==> config.mk <==
export PLATFORM = asap7
export DESIGN_NAME = hilo_sequencer
export DESIGN_NICKNAME = d
export VERILOG_FILES = /design/src/rtl/hilo_pkg.sv /design/src/rtl/hilo_sequencer_lat_counter.sv /design/src/rtl/hilo_sequencer.sv
export SDC_FILE = /design/constraint.sdc
export NUM_CORES = 1
export LEC_CHECK = 0
export ABC_AREA = 1
export BUFFER_PORTS_ARGS = -buffer_cell BUFx2_ASAP7_75t_R
export CAP_MARGIN = 30
export CORE_MARGIN = 0.5
export CORE_UTILIZATION = 52
export CORNER = WC
export DETAILED_ROUTE_END_ITERATION = 7
export GPL_TIMING_DRIVEN = 1
export PLACE_DENSITY = 0.83
export SYNTH_ARGS = -nofsm -noshare
export SYNTH_HDL_FRONTEND = slang
export SYNTH_HIERARCHICAL = 1
export SYNTH_MINIMUM_KEEP_SIZE = 0
export SYNTH_SLANG_ARGS = --single-unit
==> constraint.sdc <==
# times in ps, capacitances in fF
create_clock -name Clk -period 940 [get_ports Clk]
set_input_delay 188 -clock Clk [delete_from_list [all_inputs] [get_ports Clk]]
set_output_delay 188 -clock Clk [all_outputs]
set_load 2 [all_outputs]
==> src/rtl/hilo_pkg.sv <==
// Shared types and constants for the Hi/Lo sequencer.
// Latency: n/a (declarations only).
// Backpressure: n/a.
package hilo_pkg;

    // Operation encoding as presented on the Op input.
    typedef enum logic [1:0] {
        OP_MULT = 2'b00,
        OP_DIV  = 2'b01,
        OP_MTHI = 2'b10,
        OP_MTLO = 2'b11
    } op_t;

    typedef enum logic [1:0] {
        IDLE   = 2'b00,
        ISSUE  = 2'b01,
        WAIT   = 2'b10,
        COMMIT = 2'b11
    } state_t;

    // Latency counter width; holds LAT-2 for any latency up to 257 cycles.
    localparam int CNT_W = 8;

    // Counter preload for a unit of latency lat. WAIT lasts lat-1 cycles and
    // the counter leaves WAIT when it reads zero, so it starts at lat-2.
    function automatic logic [CNT_W-1:0] lat_preload(input int lat);
        return CNT_W'(lat - 2);
    endfunction

endpackage

==> src/rtl/hilo_sequencer_lat_counter.sv <==
// Down-counter that times a multicycle unit: load / decrement / zero flag.
// Latency: load or decrement visible one cycle after the request.
// Backpressure: none; decrement saturates at zero.
//
// Ports:
//   clk_i, rst_i   clock, asynchronous active-high reset
//   load_i         load load_val_i (has priority over dec_i)
//   load_val_i     preload value
//   dec_i          decrement by one when non-zero
//   zero_o         counter currently reads zero
module lat_counter
    import hilo_pkg::*;
(
    input  logic             clk_i,
    input  logic             rst_i,
    input  logic             load_i,
    input  logic [CNT_W-1:0] load_val_i,
    input  logic             dec_i,
    output logic             zero_o
);

    logic [CNT_W-1:0] cnt_q;
    logic [CNT_W-1:0] cnt_d;

    always_comb begin
        cnt_d = cnt_q;
        if (load_i) begin
            cnt_d = load_val_i;
        end else if (dec_i && (cnt_q != '0)) begin
            cnt_d = cnt_q - 1'b1;
        end
    end

    always_ff @(posedge clk_i or posedge rst_i) begin
        if (rst_i) begin
            cnt_q <= '0;
        end else begin
            cnt_q <= cnt_d;
        end
    end

    assign zero_o = (cnt_q == '0);

endmodule

==> src/rtl/hilo_sequencer.sv <==
// Owns architectural Hi/Lo; issues mult/div start pulses, times each unit, commits results.
// Latency: MTHI/MTLO/div-by-zero Done next cycle; MULT/DIV Done LAT+2 cycles after accept.
// Backpressure: Ready low outside IDLE (Start ignored, requester holds); Stall holds mfhi/mflo readers.
//
// Ports:
//   Clk, Reset                 clock, asynchronous active-high reset
//   Start, Op, SrcA, SrcB      operation request, accepted only while Ready
//   Ready                      sequencer idle
//   ReadReq, Stall             mfhi/mflo read request and its hold
//   MultControl, MultA, MultB  start pulse and operands to the multiplier
//   MultHi, MultLo             multiplier result
//   DivControl, DivA, DivB     start pulse and operands to the divider
//   DivHi, DivLo               divider result (Hi remainder, Lo quotient)
//   Hi, Lo                     architectural Hi/Lo
//   Done                       one-cycle pulse after Hi/Lo update
//   DivZero                    sticky divide-by-zero flag
//
// Build option HILO_FWD_EN: forward the unit result onto Hi/Lo during COMMIT
// and release Stall one cycle earlier.
module hilo_sequencer
    import hilo_pkg::*;
#(
    parameter int MULT_LAT = 2,
    parameter int DIV_LAT  = 34
) (
    input  logic        Clk,
    input  logic        Reset,
    input  logic        Start,
    input  logic [1:0]  Op,
    input  logic [31:0] SrcA,
    input  logic [31:0] SrcB,
    output logic        Ready,
    input  logic        ReadReq,
    output logic        Stall,
    output logic        MultControl,
    output logic [31:0] MultA,
    output logic [31:0] MultB,
    input  logic [31:0] MultHi,
    input  logic [31:0] MultLo,
    output logic        DivControl,
    output logic [31:0] DivA,
    output logic [31:0] DivB,
    input  logic [31:0] DivHi,
    input  logic [31:0] DivLo,
    output logic [31:0] Hi,
    output logic [31:0] Lo,
    output logic        Done,
    output logic        DivZero
);

    if (MULT_LAT < 2 || DIV_LAT < 2 ||
        MULT_LAT - 2 >= (1 << CNT_W) || DIV_LAT - 2 >= (1 << CNT_W)) begin : g_bad_lat
        $error("hilo_sequencer: latencies must be >= 2 and fit the counter");
    end

    state_t      state_q;
    logic [31:0] hi_q;
    logic [31:0] lo_q;
    logic [31:0] opa_q;
    logic [31:0] opb_q;
    logic        sel_div_q;
    logic        mult_ctl_q;
    logic        div_ctl_q;
    logic        done_q;
    logic        divzero_q;

    op_t         op;
    logic [31:0] res_hi;
    logic [31:0] res_lo;
    logic        cnt_load;
    logic        cnt_dec;
    logic        cnt_zero;
    logic [CNT_W-1:0] cnt_preload;

    assign op = op_t'(Op);

    // Result of whichever unit the in-flight operation was issued to.
    assign res_hi = sel_div_q ? DivHi : MultHi;
    assign res_lo = sel_div_q ? DivLo : MultLo;

    assign cnt_load    = (state_q == ISSUE);
    assign cnt_dec     = (state_q == WAIT);
    assign cnt_preload = sel_div_q ? lat_preload(DIV_LAT) : lat_preload(MULT_LAT);

    lat_counter u_lat_counter (
        .clk_i      (Clk),
        .rst_i      (Reset),
        .load_i     (cnt_load),
        .load_val_i (cnt_preload),
        .dec_i      (cnt_dec),
        .zero_o     (cnt_zero)
    );

    // Control pulses and Done are registered: they default low every cycle
    // and are set only on the edge that enters the state they belong to.
    always_ff @(posedge Clk or posedge Reset) begin
        if (Reset) begin
            state_q    <= IDLE;
            hi_q       <= '0;
            lo_q       <= '0;
            opa_q      <= '0;
            opb_q      <= '0;
            sel_div_q  <= 1'b0;
            mult_ctl_q <= 1'b0;
            div_ctl_q  <= 1'b0;
            done_q     <= 1'b0;
            divzero_q  <= 1'b0;
        end else begin
            mult_ctl_q <= 1'b0;
            div_ctl_q  <= 1'b0;
            done_q     <= 1'b0;
            case (state_q)
                IDLE: begin
                    if (Start) begin
                        case (op)
                            OP_MULT: begin
                                opa_q      <= SrcA;
                                opb_q      <= SrcB;
                                sel_div_q  <= 1'b0;
                                mult_ctl_q <= 1'b1;
                                state_q    <= ISSUE;
                            end
                            OP_DIV: begin
                                if (SrcB == '0) begin
                                    // Never bother the divider; flag and complete at once.
                                    divzero_q <= 1'b1;
                                    done_q    <= 1'b1;
                                end else begin
                                    opa_q     <= SrcA;
                                    opb_q     <= SrcB;
                                    sel_div_q <= 1'b1;
                                    div_ctl_q <= 1'b1;
                                    state_q   <= ISSUE;
                                end
                            end
                            OP_MTHI: begin
                                hi_q   <= SrcA;
                                done_q <= 1'b1;
                            end
                            OP_MTLO: begin
                                lo_q   <= SrcA;
                                done_q <= 1'b1;
                            end
                            default: ;
                        endcase
                    end
                end
                ISSUE: begin
                    state_q <= WAIT;
                end
                WAIT: begin
                    if (cnt_zero) begin
                        state_q <= COMMIT;
                    end
                end
                COMMIT: begin
                    hi_q    <= res_hi;
                    lo_q    <= res_lo;
                    done_q  <= 1'b1;
                    state_q <= IDLE;
                end
                default: state_q <= IDLE;
            endcase
        end
    end

    assign Ready       = (state_q == IDLE);
    assign MultControl = mult_ctl_q;
    assign DivControl  = div_ctl_q;
    assign MultA       = opa_q;
    assign MultB       = opb_q;
    assign DivA        = opa_q;
    assign DivB        = opb_q;
    assign Done        = done_q;
    assign DivZero     = divzero_q;

`ifdef HILO_FWD_EN
    // In COMMIT the unit result is already valid, so readers may take it directly.
    assign Hi    = (state_q == COMMIT) ? res_hi : hi_q;
    assign Lo    = (state_q == COMMIT) ? res_lo : lo_q;
    assign Stall = ReadReq & (state_q != IDLE) & (state_q != COMMIT);
`else
    assign Hi    = hi_q;
    assign Lo    = lo_q;
    assign Stall = ReadReq & (state_q != IDLE);
`endif

endmodule

# Word-level counts from Yosys, hierarchy flattened
# Index checks and enable logic that the tools add are counted.
# word_totals
ff_bits	143
latch_bits	0
ram_bits	0
rom_bits	0
input_bits	198
out_inout_bits	198
wordCells	75
memories	0
# op_classes
add_sub_neg	1
multipliers	0
n_div	0
order_cmp	0
eq_ne	13
shifts	0
n_mux	33
bitwise	1
n_reduce_logical	16
# ops
cell	n
2-to-1 mux 32 bit	8
one-hot mux 32 bit (2 select lines)	4
zero test 32 bit	1
2-to-1 mux 8 bit	2
AND reduction 4 bit	3
2-to-1 mux 1 bit	10
equality test 2 bit, second input constant	4
zero test 8 bit	1
one-hot mux 2 bit (4 select lines)	1
nonzero test 2 bit	4
nonzero test 8 bit	1
subtractor 8 x 1 -> 8 bit, second input constant	1
2-to-1 mux 2 bit	3
2-to-1 mux 6 bit	1
!= test 2 bit, second input constant	3
one-hot mux 1 bit (2 select lines)	3
AND reduction 3 bit	2
equality test 2 x 1 -> 1 bit, second input constant	2
zero test 2 bit	2
!= test 2 x 1 -> 1 bit, second input constant	2
one-hot mux 2 bit (2 select lines)	1
!= test 3 x 1 -> 1 bit, second input constant	1
!= test 3 bit, second input constant	1
OR reduction 2 bit	1
other kinds (2)	2

# Depth between registers and ports, before layout
# logic_depth
ltp_word	5
ltp_mapped	10
mapped_depth_nobuf	8

# Hierarchy
# The synthesis kept the hierarchy.
# modules_own_cells
mod	n_inst	cells_each	area_per_inst_um2	seq_area_each_um2
hilo_sequencer	1	969	127.283	51.176
lat_counter	1	78	10.119	3.033

# Worst setup path before layout
# Ideal clock, no wire load.
# synth_path
kind	input to register
startpoint	in SrcB[20]
endpoint	reg opa_q[0], in the netlist DivA[0]
setup_time_ps	36.1
t_arrival_ps	440.7
t_required_ps	903.9
setup_slack_ps	463.2
cell_stages	10
n_path_buf	2
cell_sequence	NOR2x1 > NAND2x1 > NOR2x1 > NAND2x1 > NOR2x1 > AOI21x1 > BUFx6f > BUFx12f > NAND2x1 > NAND2x2
# synth_between
elab_chain_cells	3
# synth_rtl
element	line_no	source
start, declared	hilo_sequencer.sv:31	input logic [31:0] SrcB,
zero test 32 bit	hilo_sequencer.sv:124	if (SrcB == '0) begin
!= test 2 bit (no line)	-	
AND reduction 4 bit (no line)	-	
end signal, assigned	hilo_sequencer.sv:117	opa_q <= SrcA;
end signal, assigned	hilo_sequencer.sv:129	opa_q <= SrcA;
end, declared	hilo_sequencer.sv:59	logic [31:0] opa_q;
# No other way between the ends.
# A chain may end at the register's enable or synchronous reset.

# Worst setup path after layout
# layout_path
startpoint	reg state_q[1]
endpoint	reg opa_q[3], in the netlist DivA[3]
# layout_between
elab_chain_cells	2
# layout_rtl
element	line_no	source
start, declared	hilo_sequencer.sv:56	state_t state_q;
start signal, assigned	hilo_sequencer.sv:98	state_q <= IDLE;
start signal, assigned	hilo_sequencer.sv:121	state_q <= ISSUE;
start signal, assigned	hilo_sequencer.sv:133	state_q <= ISSUE;
zero test 2 bit	hilo_sequencer.sv:112	case (state_q)
AND reduction 4 bit (no line)	-	
# No other way between the ends.

==> flow_summary.ini <==
[cts]
holdBufCountCts = 0
clk_pin_slew_ps = 24
cts_resized = 0
clockBufferDepth = 2
cts_tree = built
h-tree-depth = 4
cts_sinks = 143
cts_buffers = 17
post-cts-setup-buffers = 0
root_buffer = BUFx4
clkLatencyLatePin_ps = 123

[floorplanning]
ios = 396
placeableCoreArea_um2 = 262.4
initial_core_util_pct = 52.36
die_x_um = 17.26
die_h_um = 17.26
rows = 60
dieArea_um2 = 297.7

[synthesis]
synth_area_leaders = DFFASRHQNx1 39%, NAND2x1 6.4%, OAI21x1 6.3%
yosys_warnings = 33
syn_inst = 1047
ys_seq_area_share_pct = 39.45
ys_ff_latch = 143
yosysTopAreaCellShare_pct = 39.45
syn-mean-instance-area_um2 = 0.1312
synth_cell_types = 31
syn_area_um2 = 137.4
yosysTopAreaCell = DFFASRHQNx1

[finish]
nets = 1689
layout_common_cells = 400 x BUFx2, 146 x INVx1, 143 x DFFASRHQNx1, 143 x TIEHIx1, 101 x NAND2x1
final_area_um2 = 170.2
syn_to_final_growth_pct = 23.86
drive_gt1_share_pct = 43.11
final_common_cell = BUFx2
diodes = 0
fillers = 1472

[sta]
tightest_slew_ps = 302.0
hold_viol_final = 0
max_slew_margin_pct = 5.612
finalSetupViolations = 0
final.setup.tns_ps = 0
period_share_pct = 67.85
slew_violations = 0
max_freq_ghz = 1.568
period_needed_ps = 637.8
whs_ps = 88.01
rsz0062_at_grt = no
clock_skew_ps = 8.966

[run]
cap_violations = 0

[route]
drtPass1Iterations = 4
wl_per_cell_um = 2.035
routed_via_density = 6.744
wirelength_um = 3303
dr_total_vias = 10950
wl_m2_um = 1122
wl_m3_um = 1596
ant_nets = 0
drc_errors = 0
wl_m4_um = 389
drtIter0Drc = 195

[critical_path]
required_ps = 1029
cp.arrival_ps = 726
critical_path_class = flip-flop to flip-flop
startpoint_type = flip-flop
critPathCaptureType = flip-flop
worstRegToRegCells = 8
crit_fanout = 45

[global_route]
grt_pass1_wl_um = 5131
grt_max_degree = 80
first_global_vias = 10190
overflow = 0
grt.total_usage_pct = 13.32

[placement]
place_area_um2 = 165.6
port_buffers = 395
dp_hpwl_um = 2430
place.gp.congestion = 0.5761

[power]
pwr-share-comb_pct = 55.7
leakagePower_uw = 1.628
ir_drop_v = 0.002390
switching_share_pct = 41.50
p_seq_share_pct = 30.4
power.switching_uw = 373.4
clockPowerShare_pct = 13.9
powerDensity_nw_per_um2 = 5286
intPower_uw = 524.6

[worst_hold_path]
hold_path_class = flip-flop to flip-flop
holdPathStages = 1

[run_status]
status = finished, final reports clean
-- power groups by stage --
stage	clock, uW	combinational (uW)	sequential (uW)
after floorplan	0	395	273
after global placement	0	495	275
after detailed placement	0	500	276
after CTS	126	502	274
after global routing	131	524	277
final	125	501	274
-- cell usage after synthesis --
| cell | number |
|---|---|
| AND2x2 | 10 |
| AND2x4 | 1 |
| AND3x1 | 1 |
| AND3x4 | 1 |
| AO21x1 | 68 |
| AO22x1 | 64 |
| AOI21x1 | 9 |
| BUFx12f | 5 |
| BUFx2 | 88 |
| BUFx3 | 18 |
| BUFx4f | 1 |
| BUFx6f | 16 |
| DFFASRHQNx1 | 143 |
| INVx1 | 148 |
| INVx2 | 2 |
| INVx3 | 1 |
| INVx4 | 1 |
| NAND2x1 | 101 |
| NAND2x2 | 56 |
| NAND3x1 | 1 |
| NOR2x1 | 93 |
| NOR2x2 | 4 |
| NOR3x1 | 1 |
| OA21x2 | 65 |
| OAI21x1 | 74 |
| OAI22x1 | 3 |
| OR2x2 | 65 |
| OR3x1 | 3 |
| TIEHIx1 | 2 |
| TIELOx1 | 1 |
| XOR2x2 | 1 |
-- path summary, 6_finish.rpt --
| kind | from | endpoint | slack, ps |
|---|---|---|---|
| max in group asynchronous | Reset | Hi[26] | 585 |
| worst max-delay path | state_q[1] | DivA[3] | 302 |
| worst min-delay path | DivZero | DivZero | 88 |
| worst min register to register | DivZero | DivZero | 88 |
| worst max register to register | state_q[1] | DivA[3] | 302 |
| min in group asynchronous | Reset | u_lat_counter/cnt_q[0] | 100 |
-- sequential cells by signal, indices dropped and copies added (netlist names) --
signal,cells
u_lat_counter/cnt_q,8
DivA,32
DivControl,1
Hi,32
DivZero,1
Lo,32
state_q,2
Done,1
MultControl,1
DivB,32
sel_div_q,1
-- cell type report --
class / count / area, um^2 / share of cell area, %
timing repair buffer: 406 / 29.86 / 17.54
tie: 150 / 6.561 / 3.855
tap: 120 / 3.499 / 2.056
inverter: 152 / 6.867 / 4.035
sequential: 143 / 54.21 / 31.85
multi-input combinational: 621 / 64.59 / 37.95
clock buffer: 19 / 3.514 / 2.065
clock inverter: 12 / 1.094 / 0.6425
-- metrics by stage --
stage	worst slack, ps	power (uW)	utilization [%]	std cells
floorplan	109.3	668.2	-	1194
global placement	236.1	769.9	63.09	1592
detailed placement	228.5	776.9	63.09	1592
CTS	310.2	901.3	64.85	1623
global route	280.8	931.7	64.85	1623
finish	302.2	899.6	64.85	1623
-- logic make-up after synthesis --
family,count (synthesis),share of synthesized area [%]
AOI/OAI and AO/OA,283,22.63
and+or+nand+nor,337,24.24
DFF,143,39.45
other,3,0.09550
buffers and inverters,280,13.47
xor gates and xnor gates,1,0.1167
-- critical path, cell delays in order, from the launching register on --
cell	delay [ps]
DFFASRHQNx1	109
NAND2x2	29
INVx3	18
AND3x4	47
INVx4	61
AOI21x1	124
BUFx5	114
NAND2x1	45
NAND2x2	22
-- routing by layer --
layer,GRT usage (%),up-vias
M7,0,-
M6,0,6
M5,4.879,6
M4,3.402,272
M3,26.21,984
M2,31.24,5715
M1,-,3963
(Power assumes the default switching activity.)
